[src/rtl/fp_pkg.sv]
// Shared types and constants for the single-precision adder datapath.
package fp_pkg;
  localparam int EXP_W  = 8;
  localparam int MANT_W = 23;
  localparam logic [EXP_W-1:0] EXP_MAX = 8'hFF;

  typedef enum logic [1:0] {
    IDLE  = 2'd0,
    NORM  = 2'd1,
    ROUND = 2'd2,
    HOLD  = 2'd3
  } state_t;

  typedef struct packed {
    logic              sign;
    logic [EXP_W-1:0]  exponent;
    logic [MANT_W-1:0] fraction;
  } fp32_t;

  localparam fp32_t FP_QNAN    = '{sign: 1'b0, exponent: EXP_MAX, fraction: 23'h400000};
  localparam fp32_t FP_POS_INF = '{sign: 1'b0, exponent: EXP_MAX, fraction: 23'h000000};
  localparam fp32_t FP_NEG_INF = '{sign: 1'b1, exponent: EXP_MAX, fraction: 23'h000000};

  function automatic fp32_t fp_inf(input logic sign);
    return '{sign: sign, exponent: EXP_MAX, fraction: 23'h000000};
  endfunction
endpackage

[src/rtl/fp_lzc.sv]
// Leading-zero counter for the single-cycle normalization path.
// Compiled only when FPNR_FAST_LZC_EN is defined.
`ifdef FPNR_FAST_LZC_EN
module fp_lzc #(
  parameter int W     = 25,
  parameter int CNT_W = 5
) (
  input  logic [W-1:0]     vec_i,
  output logic [CNT_W-1:0] count_o
);
  // Ascending scan: the highest set bit is visited last and wins.
  always_comb begin
    count_o = CNT_W'(W);
    for (int i = 0; i < W; i++) begin
      count_o = vec_i[i] ? CNT_W'(W - 1 - i) : count_o;
    end
  end
endmodule
`endif

[src/rtl/fp_normalize_round.sv]
// Normalize, round-to-nearest-even and pack back end of the FP adder.
// Define FPNR_FAST_LZC_EN to normalize in one cycle through fp_lzc.
module fp_normalize_round #(
  parameter int SHIFT_STEP = 1,
  parameter int EXP_W      = 8,
  parameter int MANT_W     = 23
) (
  input  logic                      clk,
  input  logic                      reset,
  input  logic                      in_valid,
  output logic                      in_ready,
  input  logic                      in_sign,
  input  logic [EXP_W-1:0]          in_exponent,
  input  logic [MANT_W+1:0]         in_sum,
  input  logic                      in_guard,
  input  logic                      in_round,
  input  logic                      in_sticky,
  output logic                      out_valid,
  input  logic                      out_ready,
  output logic [EXP_W+MANT_W:0]     out_result,
  output logic                      out_overflow,
  output logic                      out_underflow,
  output logic                      out_inexact
);
  import fp_pkg::*;

  localparam int SUM_W = MANT_W + 2;
  localparam int SHV_W = SUM_W + 2;
  localparam int CNT_W = $clog2(SUM_W + 1);
  localparam int RES_W = EXP_W + MANT_W + 1;

  state_t             state_q, state_d;
  logic [SUM_W-1:0]   mant_q, mant_d;
  logic               g_q, g_d, r_q, r_d, s_q, s_d, sign_q, sign_d;
  logic [EXP_W:0]     exp_q, exp_d;
  logic               out_valid_q, out_valid_d;
  logic [RES_W-1:0]   result_q, result_d;
  logic               ovf_q, ovf_d, unf_q, unf_d, inx_q, inx_d;

  logic [SHV_W-1:0]   shv_s;
  logic [CNT_W-1:0]   lshift_n_s;
  logic               in_zero_s, norm_unf_s, roundup_s, rnd_carry_s;
  logic [SUM_W-1:0]   frac_sum_s;
  logic [EXP_W:0]     exp_rnd_s;

  assign shv_s     = {mant_q, g_q, r_q};
  assign in_zero_s = (in_sum == '0) && !(in_guard | in_round | in_sticky);

`ifdef FPNR_FAST_LZC_EN
  localparam state_t LSHIFT_NEXT = ROUND;

  fp_lzc #(
    .W     (SUM_W),
    .CNT_W (CNT_W)
  ) u_lzc (
    .vec_i   ({mant_q[SUM_W-2:0], g_q}),
    .count_o (lshift_n_s)
  );
`else
  localparam state_t LSHIFT_NEXT = NORM;

  // Distance to the leading one, capped at SHIFT_STEP; bit 23 is already known 0.
  always_comb begin
    lshift_n_s = CNT_W'(SHIFT_STEP);
    for (int i = SHIFT_STEP - 1; i >= 1; i--) begin
      lshift_n_s = shv_s[SHV_W-2-i] ? CNT_W'(i) : lshift_n_s;
    end
  end
`endif

  // An all-zero {mant,g,r} can never normalize, so it flushes like an exponent underflow.
  assign norm_unf_s  = (shv_s == '0) || (exp_q <= (EXP_W+1)'(lshift_n_s));
  assign roundup_s   = g_q & (r_q | s_q | mant_q[0]);
  assign frac_sum_s  = {1'b0, mant_q[SUM_W-2:0]} + SUM_W'(roundup_s);
  assign rnd_carry_s = frac_sum_s[SUM_W-1];
  assign exp_rnd_s   = exp_q + (EXP_W+1)'(rnd_carry_s);

  // State register and working/result registers.
  always_ff @(posedge clk or posedge reset) begin
    if (reset) begin
      state_q     <= IDLE;
      mant_q      <= '0;
      g_q         <= 1'b0;
      r_q         <= 1'b0;
      s_q         <= 1'b0;
      sign_q      <= 1'b0;
      exp_q       <= '0;
      out_valid_q <= 1'b0;
      result_q    <= '0;
      ovf_q       <= 1'b0;
      unf_q       <= 1'b0;
      inx_q       <= 1'b0;
    end else begin
      state_q     <= state_d;
      mant_q      <= mant_d;
      g_q         <= g_d;
      r_q         <= r_d;
      s_q         <= s_d;
      sign_q      <= sign_d;
      exp_q       <= exp_d;
      out_valid_q <= out_valid_d;
      result_q    <= result_d;
      ovf_q       <= ovf_d;
      unf_q       <= unf_d;
      inx_q       <= inx_d;
    end
  end

  // Next-state decision.
  always_comb begin
    state_d = state_q;
    case (state_q)
      IDLE:  state_d = in_valid ? (in_zero_s ? HOLD : NORM) : IDLE;
      NORM: begin
        if (mant_q[SUM_W-1] || mant_q[SUM_W-2]) begin
          state_d = ROUND;
        end else if (norm_unf_s) begin
          state_d = HOLD;
        end else begin
          state_d = LSHIFT_NEXT;
        end
      end
      ROUND: state_d = HOLD;
      HOLD:  state_d = (out_valid_q && out_ready) ? IDLE : HOLD;
      default: state_d = IDLE;
    endcase
  end

  // Datapath updates and result loading.
  always_comb begin
    mant_d      = mant_q;
    g_d         = g_q;
    r_d         = r_q;
    s_d         = s_q;
    sign_d      = sign_q;
    exp_d       = exp_q;
    out_valid_d = out_valid_q;
    result_d    = result_q;
    ovf_d       = ovf_q;
    unf_d       = unf_q;
    inx_d       = inx_q;
    case (state_q)
      IDLE: begin
        if (in_valid) begin
          mant_d = in_sum;
          g_d    = in_guard;
          r_d    = in_round;
          s_d    = in_sticky;
          sign_d = in_sign;
          exp_d  = {1'b0, in_exponent};
          if (in_zero_s) begin
            result_d    = '0;
            ovf_d       = 1'b0;
            unf_d       = 1'b0;
            inx_d       = 1'b0;
            out_valid_d = 1'b1;
          end else begin
            out_valid_d = 1'b0;
          end
        end else begin
          out_valid_d = 1'b0;
        end
      end
      NORM: begin
        if (mant_q[SUM_W-1]) begin
          mant_d = mant_q >> 1;
          g_d    = mant_q[0];
          r_d    = g_q;
          s_d    = s_q | r_q;
          exp_d  = exp_q + {{EXP_W{1'b0}}, 1'b1};
        end else if (mant_q[SUM_W-2]) begin
          mant_d = mant_q;
        end else if (norm_unf_s) begin
          result_d    = {sign_q, {(RES_W-1){1'b0}}};
          ovf_d       = 1'b0;
          unf_d       = 1'b1;
          inx_d       = g_q | r_q | s_q;
          out_valid_d = 1'b1;
        end else begin
          {mant_d, g_d, r_d} = shv_s << lshift_n_s;
          exp_d              = exp_q - (EXP_W+1)'(lshift_n_s);
        end
      end
      ROUND: begin
        exp_d       = exp_rnd_s;
        unf_d       = 1'b0;
        inx_d       = g_q | r_q | s_q;
        out_valid_d = 1'b1;
        if (exp_rnd_s >= {1'b0, {EXP_W{1'b1}}}) begin
          result_d = {sign_q, {EXP_W{1'b1}}, {MANT_W{1'b0}}};
          ovf_d    = 1'b1;
        end else begin
          result_d = {sign_q, exp_rnd_s[EXP_W-1:0],
                      (rnd_carry_s ? {MANT_W{1'b0}} : frac_sum_s[MANT_W-1:0])};
          ovf_d    = 1'b0;
        end
      end
      HOLD: out_valid_d = out_ready ? 1'b0 : 1'b1;
      default: out_valid_d = 1'b0;
    endcase
  end

  // Output drive.
  always_comb begin
    in_ready      = (state_q == IDLE);
    out_valid     = out_valid_q;
    out_result    = result_q;
    out_overflow  = ovf_q;
    out_underflow = unf_q;
    out_inexact   = inx_q;
  end
endmodule

[config.mk]
export PLATFORM = ihp-sg13g2
export DESIGN_NAME = fp_normalize_round
export DESIGN_NICKNAME = d
export VERILOG_FILES = /design/src/rtl/fp_pkg.sv /design/src/rtl/fp_lzc.sv /design/src/rtl/fp_normalize_round.sv
export SDC_FILE = /design/constraint.sdc
export NUM_CORES = 1
export LEC_CHECK = 0
export BUFFER_PORTS_ARGS = -buffer_cell sg13g2_buf_4
export CELL_PAD_IN_SITES_DETAIL_PLACEMENT = 1
export CELL_PAD_IN_SITES_GLOBAL_PLACEMENT = 1
export CORE_ASPECT_RATIO = 0.8
export CORE_MARGIN = 18
export CORE_UTILIZATION = 35
export DETAILED_ROUTE_END_ITERATION = 8
export HOLD_SLACK_MARGIN = 0.08
export PLACE_DENSITY = 0.61
export RECOVER_POWER = 50
export REMOVE_ABC_BUFFERS = 1
export SYNTH_ARGS = -nofsm -noshare
export SYNTH_HDL_FRONTEND = slang
export SYNTH_SLANG_ARGS = --single-unit
[constraint.sdc]
create_clock -name clk -period 2 [get_ports clk]
set_clock_uncertainty 0.2 [all_clocks]
set_input_delay 0.1 -clock clk [delete_from_list [all_inputs] [get_ports clk]]
set_output_delay 0.1 -clock clk [all_outputs]
set_load 0.005 [all_outputs]
==> results of run 1 <==
-- routing by layer --
metal | up-vias | global-route usage | routed length, µm
Metal5 | - | 0 | 37
Metal3 | 42 | 0.141 | 11500
Metal1 | 2566 | - | -
Metal2 | 2338 | 0.190 | 12500
Metal4 | 2 | 0 | 119
-- cell type report --
class / instances / area [µm²]
clock inverter: 4 / 21.8
fill: 1800 / 14200
sequential: 76 / 3720
clock buffer: 17 / 749
multi-input combinational: 458 / 4780
timing repair buffer: 211 / 2630
inverter: 29 / 160
-- where the power goes --
group	internal (mW)	switching, mW
Clock	1.20	0.542
Sequential	3.08	0.392
Combinational	1.86	1.95
-- kinds of logic after synthesis --
group | after synthesis
buf+inv | 90
simple gates | 274
compound gates | 119
xor+xnor | 29
flops | 76
mux | 36
-- cell usage after synthesis, drive strengths merged --
master,number
xnor2,22
nor3,17
and3,8
inv,29
nand3b,2
nand4,10
nor2b,9
a21o,7
nor2,25
mux2,36
dfrbpq,76
or2,4
nor4,22
xor2,7
nand2b,35
and2,16
nand3,50
a22oi,7
a221oi,7
a21oi,15
or4,2
or3,3
o21ai,83
buf,61
nand2,63
and4,8
-- placed cells by master (no fill, tap or decap), types with 19 or more instances in the layout --
| master | n |
|---|---|
| sg13g2_nand2b_1 | 35 |
| sg13g2_inv_1 | 32 |
| sg13g2_mux2_1 | 33 |
| sg13g2_dlygate4sd2_1 | 36 |
| sg13g2_dlygate4sd3_1 | 45 |
| sg13g2_nor4_1 | 19 |
| sg13g2_xnor2_1 | 22 |
| sg13g2_o21ai_1 | 83 |
| sg13g2_nor2_1 | 24 |
| sg13g2_nand2_1 | 61 |
| sg13g2_dfrbpq_1 | 76 |
| sg13g2_nand3_1 | 50 |
| sg13g2_buf_1 | 73 |
| sg13g2_buf_4 | 41 |
-- worst max-delay path, stage by stage --
cell	delay (ps)
sg13g2_dlygate4sd3_1	370
sg13g2_buf_4	80
sg13g2_nor4_1	210
sg13g2_buf_1	130
sg13g2_nand4_1	130
sg13g2_buf_2	120
sg13g2_or4_1	180
sg13g2_a221oi_1	150
sg13g2_buf_2	130
sg13g2_buf_2	140
sg13g2_nand2b_1	100
sg13g2_nand3_1	70
-- timing repair --
action                                  4_1_cts  5_1_grt
setup buffers                                 0        1
endpoints found under the setup margin        0       16
hold endpoints to repair                     43        0
hold buffers                                 45        0
resized for setup                             0        3
-- per-stage QoR --
step                utilization  setup slack, ps
global placement          0.401              166
finish                    0.459             61.4
global route              0.459            -9.28
floorplan                     -            -1010
detailed placement        0.401              147
CTS                       0.458             68.7
-- sequential cells by signal (all words and copies together) (netlist names) --
| register | count |
|---|---|
| out_inexact | 1 |
| out_valid | 1 |
| s_q | 1 |
| sign_q | 1 |
| out_result | 32 |
| out_overflow | 1 |
| mant_q | 25 |
| state_q | 2 |
| r_q | 1 |
| exp_q | 9 |
| g_q | 1 |
| out_underflow | 1 |
-- final timing paths --
| check | startpoint | end | slack (ps) |
|---|---|---|---|
| worst max-delay path | in_sum[22] | out_result[27] | 60 |
| worst min-delay path | out_result[15] | out_result[15] | 80 |
| worst max register to register | state_q[0] | s_q | 180 |
| worst min register to register | out_result[15] | out_result[15] | 80 |
| max in group asynchronous | reset | out_result[25] | 570 |
| min in group asynchronous | reset | out_result[13] | 460 |
==> metrics.log, run 1 <==
[metrics] run status: finished with violations
[metrics] failing checks: max-fanout violations
[metrics] post-synthesis share of cell area spent on xor and xnor gates: 0.0446
[metrics] per-cell routed wire length: 30.4 µm
[metrics] number of sinks driven by the clock tree: 76
[metrics] kind of critical path: input port to flip-flop
[metrics] clock tree from TritonCTS: done
[metrics] worst ir drop on vdd: 0.0114 V
[metrics] required time worst endpoint: 1970 ps
[metrics] clock buffer depth: 2
[metrics] count of warnings emitted by yosys: 1
[metrics] Total Die Area: 0.0401 mm²
[metrics] synthesized flop and latch total: 76
[metrics] count of cell types in the netlist: 38
[metrics] cell count after synthesis: 624
[metrics] tapcell count: 0
[metrics] pwr dens: 749 mW/mm²
[metrics] Antenna Nets Post-Route: 0
[metrics] synth-to-layout area growth: 27.8%
[metrics] critical path arrival: between 1500 and 2000 ps
[metrics] Worst Reg2Reg Path Length in Cells: 7
[metrics] via count of the first global-routing pass: 5411
[metrics] achievable clock frequency: 0.516 GHz
[metrics] fraction of layout instances using a drive strength above 1: 0.109
[metrics] cell chosen for the clock root: sg13g2_buf_8
[metrics] dominant cells by area after synthesis: sg13g2_dfrbpq_1, sg13g2_o21ai_1, sg13g2_mux2_1
[metrics] share of synthesized area occupied by flip-flops and latches: 0.395
[metrics] count of endpoints failing hold in the final timing report: 0
[metrics] largest area contributor in the netlist: sg13g2_dfrbpq_1
[metrics] placeable core region: approximately 0.026 mm²
[metrics] Port Buffers: 77
[metrics] multiplexer share of the synthesized area: 0.0698
[metrics] total via count in the routed design: 4948
[metrics] combinational family with the most area after synthesis: simple AND/OR/NAND/NOR gates
[metrics] Setup crit end kind: flip-flop
[metrics] startpoint type of the worst setup path: input port
[metrics] number of non-filler instances in the completed layout: approximately 800
[metrics] smallest hold slack: approximately 82 ps
[metrics] Avg Inst Size Synth: 15.1 µm²
[metrics] vias per cell: 6.22
[metrics] Max transition margin: 0.851
[metrics] number of slew-limit violations in the final report: 0
[metrics] maximum number of pins on one net before global-route repair: 17
[metrics] final worst-path cycle share: 0.969
[metrics] clock insertion delay at the later pin of the skew report: 300 ps
[metrics] final number of setup-violating endpoints: 0
[metrics] clock input transition at the sequential cells of the worst setup and hold paths: 30 ps
[metrics] FP Rows: 38
[metrics] Final Net Count: 834
[metrics] overall power consumption: between 9 and 10 mW
[metrics] initial core utilization: 0.359
[metrics] max-fanout violation count: 1
[metrics] residual DRC count: 0
[metrics] wire length of the first global-routing pass: 37.7 mm
[metrics] overall global routing resource usage: 0.0816
[metrics] x dimension of the die: 220 µm
[metrics] Tightest Pin Transition: 373 ps
[metrics] cell leakage power: 902 nW
[metrics] compound-cell area share of the yosys netlist: 0.122
[metrics] Min-Delay Path Class: flip-flop to flip-flop
[metrics] area of all placed cells without fillers: 0.0121 mm²
[metrics] area post-placement: 0.0105 mm²
[metrics] drt initial violations: 222
[metrics] Final Wtd Congestion: 0.495
[metrics] number of antenna violations at the first check in global routing: 0
[metrics] simple-gate share of the synthesized area: 0.267
[metrics] final antenna diode count: 0
[metrics] area share of the leading cell type in the synthesized netlist: 0.395
[metrics] first-pass iteration count of the detailed router: 4
[metrics] Tmin final: 1940 ps
[metrics] Congestion Overflow GR: 0
[metrics] Sum Neg Setup Slack: 0 ps
[metrics] TritonCTS buffer count: 17
[metrics] Total Routed Length: 24.1 mm
[metrics] Synth Cell Area: approximately 0.0094 mm²
[metrics] IO Pins: 78
[metrics] number of H-tree levels: 4
[metrics] cell total after placement: about 730
[metrics] count of max-cap constraint violations: 0
[metrics] detailed placer's ending HPWL: about 19 mm
[metrics] maximum fanout count along the critical path: 8
[metrics] number of cells on the worst hold path: 2
[metrics] Die Y-Extent: 183 µm
No activity file was read; power rests on OpenSTA's default activity.
==> inputs of run 2 (changes only) <==
--- a/config.mk
+++ b/config.mk
@@ -11,9 +11,10 @@
 export CORE_ASPECT_RATIO = 0.8
 export CORE_MARGIN = 18
 export CORE_UTILIZATION = 35
+export CTS_CLUSTER_SIZE = 6
 export DETAILED_ROUTE_END_ITERATION = 8
 export HOLD_SLACK_MARGIN = 0.08
-export PLACE_DENSITY = 0.61
+export PLACE_DENSITY = 0.63
 export RECOVER_POWER = 50
 export REMOVE_ABC_BUFFERS = 1
 export SYNTH_ARGS = -nofsm -noshare
==> constraint.sdc (replaced) <==
create_clock -name clk -period 1.6 [get_ports clk]
set_clock_uncertainty 0.2 [all_clocks]
set_input_delay 0.08 -clock clk [delete_from_list [all_inputs] [get_ports clk]]
set_output_delay 0.08 -clock clk [all_outputs]
set_load 0.005 [all_outputs]
==> run 2 against run 1 <==
  * The flow finishes with violations (max-fanout violations, negative setup slack)
  * Routed wire length grew 9.8%
  * Design area grew 12%
  * Hold slack gained 5.4 ps
  * First-iteration DRC count grew 10%
  * Via count grew 11%
  * Non-clock buffer count grew 121
  * Total power grew 38%
  * Worst setup slack lost 110 ps
  * Largest power group unchanged
  * Highest routed layer is now Metal4
==> metrics.log, run 2 (same netlist as run 1, synthesis figures left out) <==
[metrics] tapcell count: 0 (unchanged)
[metrics] Congestion Overflow GR: 0 (unchanged)
[metrics] clock buffer depth: 2 (unchanged)
[metrics] number of antenna violations at the first check in global routing: 0 (unchanged)
[metrics] final antenna diode count: 0 (unchanged)
[metrics] synth-to-layout area growth: 43.2% (was 27.8%)
[metrics] IO Pins: 78 (unchanged)
[metrics] critical path arrival: 1630 ps (was 1910 ps)
[metrics] max-fanout violation count: 1 (unchanged)
[metrics] Metal4 wire length: 324 µm (was 119 µm)
[metrics] Setup crit end kind: flip-flop (unchanged)
[metrics] most common cell after layout, fill and taps aside: sg13g2_buf_1 (was sg13g2_o21ai_1)
[metrics] initial core utilization: 0.359 (unchanged)
[metrics] Die Y-Extent: 183 µm (unchanged)
[metrics] achievable clock frequency: 0.607 GHz
[metrics] total via count in the routed design: 5486 (was 4948)
[metrics] fraction of layout instances using a drive strength above 1: 0.180 (was 0.109)
[metrics] Flop pwr share: 0.343 (was 0.385)
[metrics] vias per cell: 5.99 (was 6.22)
[metrics] setup repair after global routing missed its margin: yes
[metrics] wire length of the first global-routing pass: 40.6 mm (was 37.7 mm)
[metrics] Worst Slack Setup Final: -47.3 ps (was 61.4 ps)
[metrics] count of max-cap constraint violations: 0 (unchanged)
[metrics] per-cell routed wire length: 28.9 µm (was 30.4 µm)
[metrics] worst ir drop on vdd: 0.0235 V (was 0.0114 V)
[metrics] clock share of power: 0.175 (was 0.193)
[metrics] internal power: 8.51 mW (was 6.15 mW)
[metrics] required time worst endpoint: 1590 ps (was 1970 ps)
[metrics] failing checks: max-fanout violations, negative setup slack (was max-fanout violations)
[metrics] maximum fanout count along the critical path: 4 (was 8)
[metrics] drt initial violations: 245 (was 222)
[metrics] cell chosen for the clock root: sg13g2_buf_8 (unchanged)
[metrics] run status: finished with violations (unchanged)
[metrics] TritonCTS buffer count: 17 (unchanged)
[metrics] clock input transition at the sequential cells of the worst setup and hold paths: 30 ps (about the same)
[metrics] number of sinks driven by the clock tree: 76 (unchanged)
[metrics] Sum Neg Setup Slack: -569 ps (was 0 ps)
[metrics] FP Rows: 38 (unchanged)
[metrics] area post-placement: 0.0114 mm² (was 0.0105 mm²)
[metrics] area of all placed cells without fillers: 0.0135 mm² (was 0.0121 mm²)
[metrics] residual DRC count: 0 (unchanged)
[metrics] pwr dens: 923 mW/mm² (was 749 mW/mm²)
[metrics] Total Routed Length: 26.5 mm (was 24.1 mm)
[metrics] startpoint type of the worst setup path: flip-flop (was input port)
[metrics] commonest cells after routing, fill and taps aside: sg13g2_buf_1, sg13g2_o21ai_1, sg13g2_dfrbpq_1, sg13g2_nand2_1, sg13g2_nand3_1 (was sg13g2_o21ai_1, sg13g2_dfrbpq_1, sg13g2_buf_1, sg13g2_nand2_1, sg13g2_nand3_1)
[metrics] maximum number of pins on one net before global-route repair: 17 (unchanged)
[metrics] Comb pwr share: 0.482 (was 0.422)
[metrics] clock tree from TritonCTS: done (unchanged)
[metrics] Setup Slack @ Placement: -421 ps (was 147 ps)
[metrics] final number of setup-violating endpoints: 26 (was 0)
[metrics] cell with the biggest individual delay on the critical path: sg13g2_and4_2 (was sg13g2_dlygate4sd3_1)
[metrics] number of slew-limit violations in the final report: 0 (unchanged)
[metrics] overall power consumption: 12.5 mW (was 9.03 mW)
[metrics] number of H-tree levels: 4 (unchanged)
[metrics] Min-Delay Path Class: flip-flop to flip-flop (unchanged)
[metrics] Metal3 Wirelength: 12.2 mm (was 11.5 mm)
[metrics] total routed wire length on the Metal2 layer: 14.0 mm (was 12.5 mm)
[metrics] Max transition margin: 0.868 (was 0.851)
[metrics] first-pass iteration count of the detailed router: 4 (unchanged)
[metrics] final cell utilization of the core: 0.514 (was 0.459)
[metrics] Tmin final: approximately 1600 ps
[metrics] kind of critical path: flip-flop to flip-flop (was input port to flip-flop)
[metrics] clock insertion delay at the later pin of the skew report: 300 ps (about the same)
[metrics] Port Buffers: 77 (unchanged)
[metrics] Total Die Area: 0.0401 mm² (unchanged)
[metrics] switching share of power: 0.317 (was 0.319)
[metrics] max FFs per register: 32 (unchanged)
[metrics] smallest hold slack: 87.4 ps (was 82.0 ps)
[metrics] Sw Pwr: 3.95 mW (was 2.89 mW)
[metrics] overall global routing resource usage: 0.0880 (was 0.0816)
[metrics] cells along the critical path: buf_1, nor4_2, and4_2, a221oi_1, a221oi_1, buf_4, buf_8, buf_8, nor2b_1, or2_1 (was dlygate4sd3_1, buf_4, nor4_1, buf_1, nand4_1, buf_2, or4_1, a221oi_1, buf_2, buf_2, nand2b_1, nand3_1)
[metrics] Final Net Count: 955 (was 834)
[metrics] cell total after placement: 826 (was 728)
[metrics] x dimension of the die: 220 µm (unchanged)
[metrics] Final Wtd Congestion: 0.500 (was 0.495)
[metrics] via count of the first global-routing pass: 5925 (was 5411)
[metrics] largest stage delay on the critical path: 240 ps (was 370 ps)
[metrics] number of non-filler instances in the completed layout: 916 (was 795)
[metrics] detailed placer's ending HPWL: 20.3 mm (was 18.7 mm)
[metrics] count of endpoints failing hold in the final timing report: 0 (unchanged)
[metrics] Antenna Nets Post-Route: 0 (unchanged)
[metrics] final worst-path cycle share: 1.03
[metrics] Tightest Pin Transition: 331 ps (was 373 ps)
[metrics] placeable core region: 0.0263 mm² (unchanged)
[metrics] cell leakage power: 814 nW (was 902 nW)
==> run 2: metal layers <==
| layer | vias up | part of all wire | GRT usage |
|---|---|---|---|
| Metal2 | 2600 | 0.53 | 0.211 |
| Metal5 | - | 0 | 0 |
| Metal1 | 2814 | - | - |
| Metal3 | 72 | 0.46 | 0.146 |
| Metal4 | 0 | 0.012 | 0.00209 |
==> run 2: power by group through the flow <==
stage | Sequential (mW) | Combinational [mW] | Clock (mW)
after floorplan | 4.43 | 2.61 | 0
after global placement | 4.24 | 5.13 | 0
after detailed placement | 4.27 | 5.27 | 0
after CTS | 4.30 | 5.76 | 2.20
after global routing | 4.35 | 6.56 | 2.30
final | 4.28 | 6.00 | 2.18
==> run 2: critical path, delay by kind of cell (launching register included) <==
family / cells / cell delay (ps)
and+or+nand+nor: 4 / 450
DFF: 1 / 190
AOI/OAI and AO/OA: 2 / 280
buffers and inverters: 4 / 400
==> run 2: area by class of cell <==
cell class,count,area [µm²]
sequential,76,3740
timing repair buffer,332,3940
clock inverter,4,21.8
clock buffer,17,749
multi-input combinational,458,4900
inverter,29,160
fill,1795,12800
==> run 2: timing repair <==
| item | CTS | global route |
|---|---|---|
| setup buffers | 13 | 16 |
| setup endpoints to repair | 64 | 69 |
| pin swaps | 19 | 21 |
| gates resized for setup | 39 | 33 |
| hold endpoints to repair | 41 | 0 |
| hold buffers | 41 | 0 |
==> run 2: final timing paths <==
kind                          startpoint        endpoint  slack, ps  depth (start not counted)
max                            mant_q[6]  out_result[28]        -50                         10
min                        out_result[1]   out_result[1]         90                          2
max reg2reg                    mant_q[6]  out_result[28]        -50                         10
min reg2reg                out_result[1]   out_result[1]         90                          2
max in group asynchronous          reset          sign_q        170                          5
min in group asynchronous          reset   out_result[9]        530                          3
==> inputs of run 3 (changes only) <==
--- a/config.mk
+++ b/config.mk
@@ -5,10 +5,11 @@
 export SDC_FILE = /design/constraint.sdc
 export NUM_CORES = 1
 export LEC_CHECK = 0
+export ABC_CLOCK_PERIOD_IN_PS = 1600
 export BUFFER_PORTS_ARGS = -buffer_cell sg13g2_buf_4
 export CELL_PAD_IN_SITES_DETAIL_PLACEMENT = 1
 export CELL_PAD_IN_SITES_GLOBAL_PLACEMENT = 1
-export CORE_ASPECT_RATIO = 0.8
+export CORE_ASPECT_RATIO = 1.75
 export CORE_MARGIN = 18
 export CORE_UTILIZATION = 35
 export CTS_CLUSTER_SIZE = 6
==> run 3 against run 2 <==
  * The flow still finishes with violations (max-fanout violations, negative setup slack)
  * Via count increased by 3.9%
  * Total power decreased by 0.58%
  * Sequential share of layout area increased by 0.22 points
  * Cell count decreased by 1.1%
  * Non-clock buffer count decreased by 10
  * Clock power about the same
  * Clock-buffer cell count unchanged
  * First-iteration DRC count increased by 59%
==> metrics.log, run 3 (same netlist as run 1, synthesis figures left out) <==
[metrics] per-cell routed wire length: 30.8 µm (was 28.9 µm)
[metrics] endpoint of the worst setup timing path: exp_q[7] (was out_result[28])
[metrics] max-fanout violation count: 1 (unchanged)
[metrics] number of slew-limit violations in the final report: 0 (unchanged)
[metrics] cell leakage power: 841 nW (was 814 nW)
[metrics] drt initial violations: 389 (was 245)
[metrics] critical path arrival: 1610 ps (was 1630 ps)
[metrics] Die Y-Extent: 253 µm (was 183 µm)
[metrics] detailed placer's ending HPWL: 21.1 mm (was 20.3 mm)
[metrics] first-pass iteration count of the detailed router: 5 (was 4)
[metrics] area of all placed cells without fillers: 0.0134 mm² (was 0.0135 mm²)
[metrics] cell chosen for the clock root: sg13g2_buf_8 (unchanged)
[metrics] critical register-to-register path endpoint: exp_q[7] (was out_result[28])
[metrics] Worst R2R Start: exp_q[4] (was mant_q[6])
[metrics] commonest cells after routing, fill and taps aside: sg13g2_buf_1, sg13g2_o21ai_1, sg13g2_dfrbpq_1, sg13g2_nand2_1 (was sg13g2_buf_1, sg13g2_o21ai_1, sg13g2_dfrbpq_1, sg13g2_nand2_1, sg13g2_nand3_1)
[metrics] run status: finished with violations (unchanged)
[metrics] Final Wtd Congestion: 0.518 (was 0.500)
[metrics] worst ir drop on vdd: 0.0107 V (was 0.0235 V)
[metrics] maximum number of pins on one net before global-route repair: 17 (unchanged)
[metrics] Tmin final: 1650 ps (about the same)
[metrics] smallest hold slack: 83.8 ps (was 87.4 ps)
[metrics] Min-Delay Path Class: flip-flop to flip-flop (unchanged)
[metrics] cell total after placement: 818 (was 826)
[metrics] count of endpoints failing hold in the final timing report: 0 (unchanged)
[metrics] number of antenna violations at the first check in global routing: 0 (unchanged)
[metrics] synth-to-layout area growth: 41.8% (was 43.2%)
[metrics] Antenna Nets Post-Route: 0 (unchanged)
[metrics] Worst Reg2Reg Path Length in Cells: 8 (was 10)
[metrics] Setup crit end kind: flip-flop (unchanged)
[metrics] Worst Slack Setup Final: -49.5 ps (was -47.3 ps)
[metrics] largest stage delay on the critical path: 240 ps (about the same)
[metrics] via count of the first global-routing pass: 5763 (was 5925)
[metrics] residual DRC count: 0 (unchanged)
[metrics] number of sinks driven by the clock tree: 76 (unchanged)
[metrics] tapcell count: 0 (unchanged)
[metrics] maximum fanout count along the critical path: 7 (was 4)
[metrics] fraction of layout instances using a drive strength above 1: 0.175 (was 0.180)
[metrics] Total Die Area: 0.0405 mm² (was 0.0401 mm²)
[metrics] Max transition margin: 0.853 (was 0.868)
[metrics] final number of setup-violating endpoints: 31 (was 26)
[metrics] number of non-filler instances in the completed layout: 906 (was 916)
[metrics] number of H-tree levels: 4 (unchanged)
[metrics] Port Buffers: 77 (unchanged)
[metrics] TritonCTS buffer count: 17 (unchanged)
[metrics] clock input transition at the sequential cells of the worst setup and hold paths: 30 ps (about the same)
[metrics] achievable clock frequency: 0.606 GHz (was 0.607 GHz)
[metrics] Worst path most repeated cell: sg13g2_buf_1
[metrics] startpoint type of the worst setup path: flip-flop (unchanged)
[metrics] Congestion Overflow GR: 0 (unchanged)
[metrics] Setup Slack @ Placement: -329 ps (was -421 ps)
[metrics] Final Net Count: 945 (was 955)
[metrics] worst setup slack for register-to-register paths: -50 ps (about the same)
[metrics] final worst-path cycle share: 1.03 (about the same)
[metrics] x dimension of the die: 160 µm (was 220 µm)
[metrics] first element of the critical path: exp_q[4] (was mant_q[6])
[metrics] failing checks: max-fanout violations, negative setup slack (unchanged)
[metrics] Total Routed Length: 27.9 mm (was 26.5 mm)
[metrics] pwr dens: 926 mW/mm² (was 923 mW/mm²)
[metrics] count of max-cap constraint violations: 0 (unchanged)
[metrics] required time worst endpoint: 1560 ps (was 1590 ps)
[metrics] clock tree from TritonCTS: done (unchanged)
[metrics] overall global routing resource usage: 0.0926 (was 0.0880)
[metrics] area post-placement: 0.0113 mm² (was 0.0114 mm²)
[metrics] vias per cell: 6.29 (was 5.99)
[metrics] clock buffer depth: 2 (unchanged)
[metrics] Tightest Pin Transition: 369 ps (was 331 ps)
[metrics] max FFs per register: 32 (unchanged)
[metrics] setup repair after global routing missed its margin: yes (unchanged)
[metrics] overall power consumption: 12.4 mW (was 12.5 mW)
[metrics] cells along the critical path: buf_1, buf_1, nor2_1, and2_1, a22oi_1, nor3_1, nor3_2, o21ai_1 (was buf_1, nor4_2, and4_2, a221oi_1, a221oi_1, buf_4, buf_8, buf_8, nor2b_1, or2_1)
[metrics] most common cell after layout, fill and taps aside: sg13g2_buf_1 (unchanged)
[metrics] final cell utilization of the core: 0.501 (was 0.514)
[metrics] clock insertion delay at the later pin of the skew report: 300 ps (about the same)
[metrics] initial core utilization: 0.354 (was 0.359)
[metrics] IO Pins: 78 (unchanged)
[metrics] kind of critical path: flip-flop to flip-flop (unchanged)
[metrics] Sum Neg Setup Slack: -533 ps (was -569 ps)
[metrics] wire length of the first global-routing pass: 42.2 mm (was 40.6 mm)
[metrics] total via count in the routed design: 5699 (was 5486)
[metrics] FP Rows: 57 (was 38)
[metrics] placeable core region: 0.0267 mm² (was 0.0263 mm²)
[metrics] final antenna diode count: 0 (unchanged)
[metrics] cell with the biggest individual delay on the critical path: sg13g2_nor2_1 (was sg13g2_and4_2)
[run 3: cell count changes in the layout (fill, tap and decap cells not counted), sizes merged]
cell         before  now
buf             273  261
dlygate4sd2      35   37
[run 3: layout make-up]
cell class / count / area (µm²)
multi-input cells: 458 / 4960
clock buffers: 17 / 749
repair buffers: 322 / 3760
fillers: 1867 / 13300
clock inverters: 4 / 21.8
inverters: 29 / 160
flip-flops and latches: 76 / 3740
[run 3: layer usage]
metal	wire length, µm	part of all wire	global-route usage	vias up
Metal1	-	-	-	2785
Metal5	47	0.0017	0	-
Metal2	16900	0.61	0.274	2720
Metal3	9530	0.34	0.109	192
Metal4	1410	0.051	0.00833	2
[run 3: worst min-delay path by stage]
stage              startpoint  slack, ps             end  depth (start not counted)
2_1_floorplan       out_ready        -50       out_valid                          1
3_5_place_dp        out_ready         40       out_valid                          2
5_1_grt             out_ready        100       out_valid                          3
6_report       out_result[15]         80  out_result[15]                          2
4_1_cts             out_ready         90       out_valid                          3
3_3_place_gp        out_ready         40       out_valid                          2
[run 3: what timing repair did]
| action | 4_1_cts | 5_1_grt |
|---|---|---|
| pin swaps | 24 | 26 |
| hold endpoints to repair | 44 | 0 |
| setup buffers | 20 | 9 |
| endpoints found under the setup margin | 67 | 70 |
| hold buffers | 41 | 0 |
| resized for setup | 40 | 30 |
[run 3: worst max-delay path: cells and delay by family, from the launching register on]
family | cells | cell delay [ps]
buffers and inverters | 2 | 260
AOI/OAI and AO/OA | 2 | 190
DFF | 1 | 200
and+or+nand+nor | 4 | 660
[run 3: power breakdown]
group | total [mW] | switching [mW] | internal, mW
Clock | 2.18 | 0.674 | 1.50
Sequential | 4.27 | 0.402 | 3.87
Combinational | 5.94 | 2.95 | 3.00
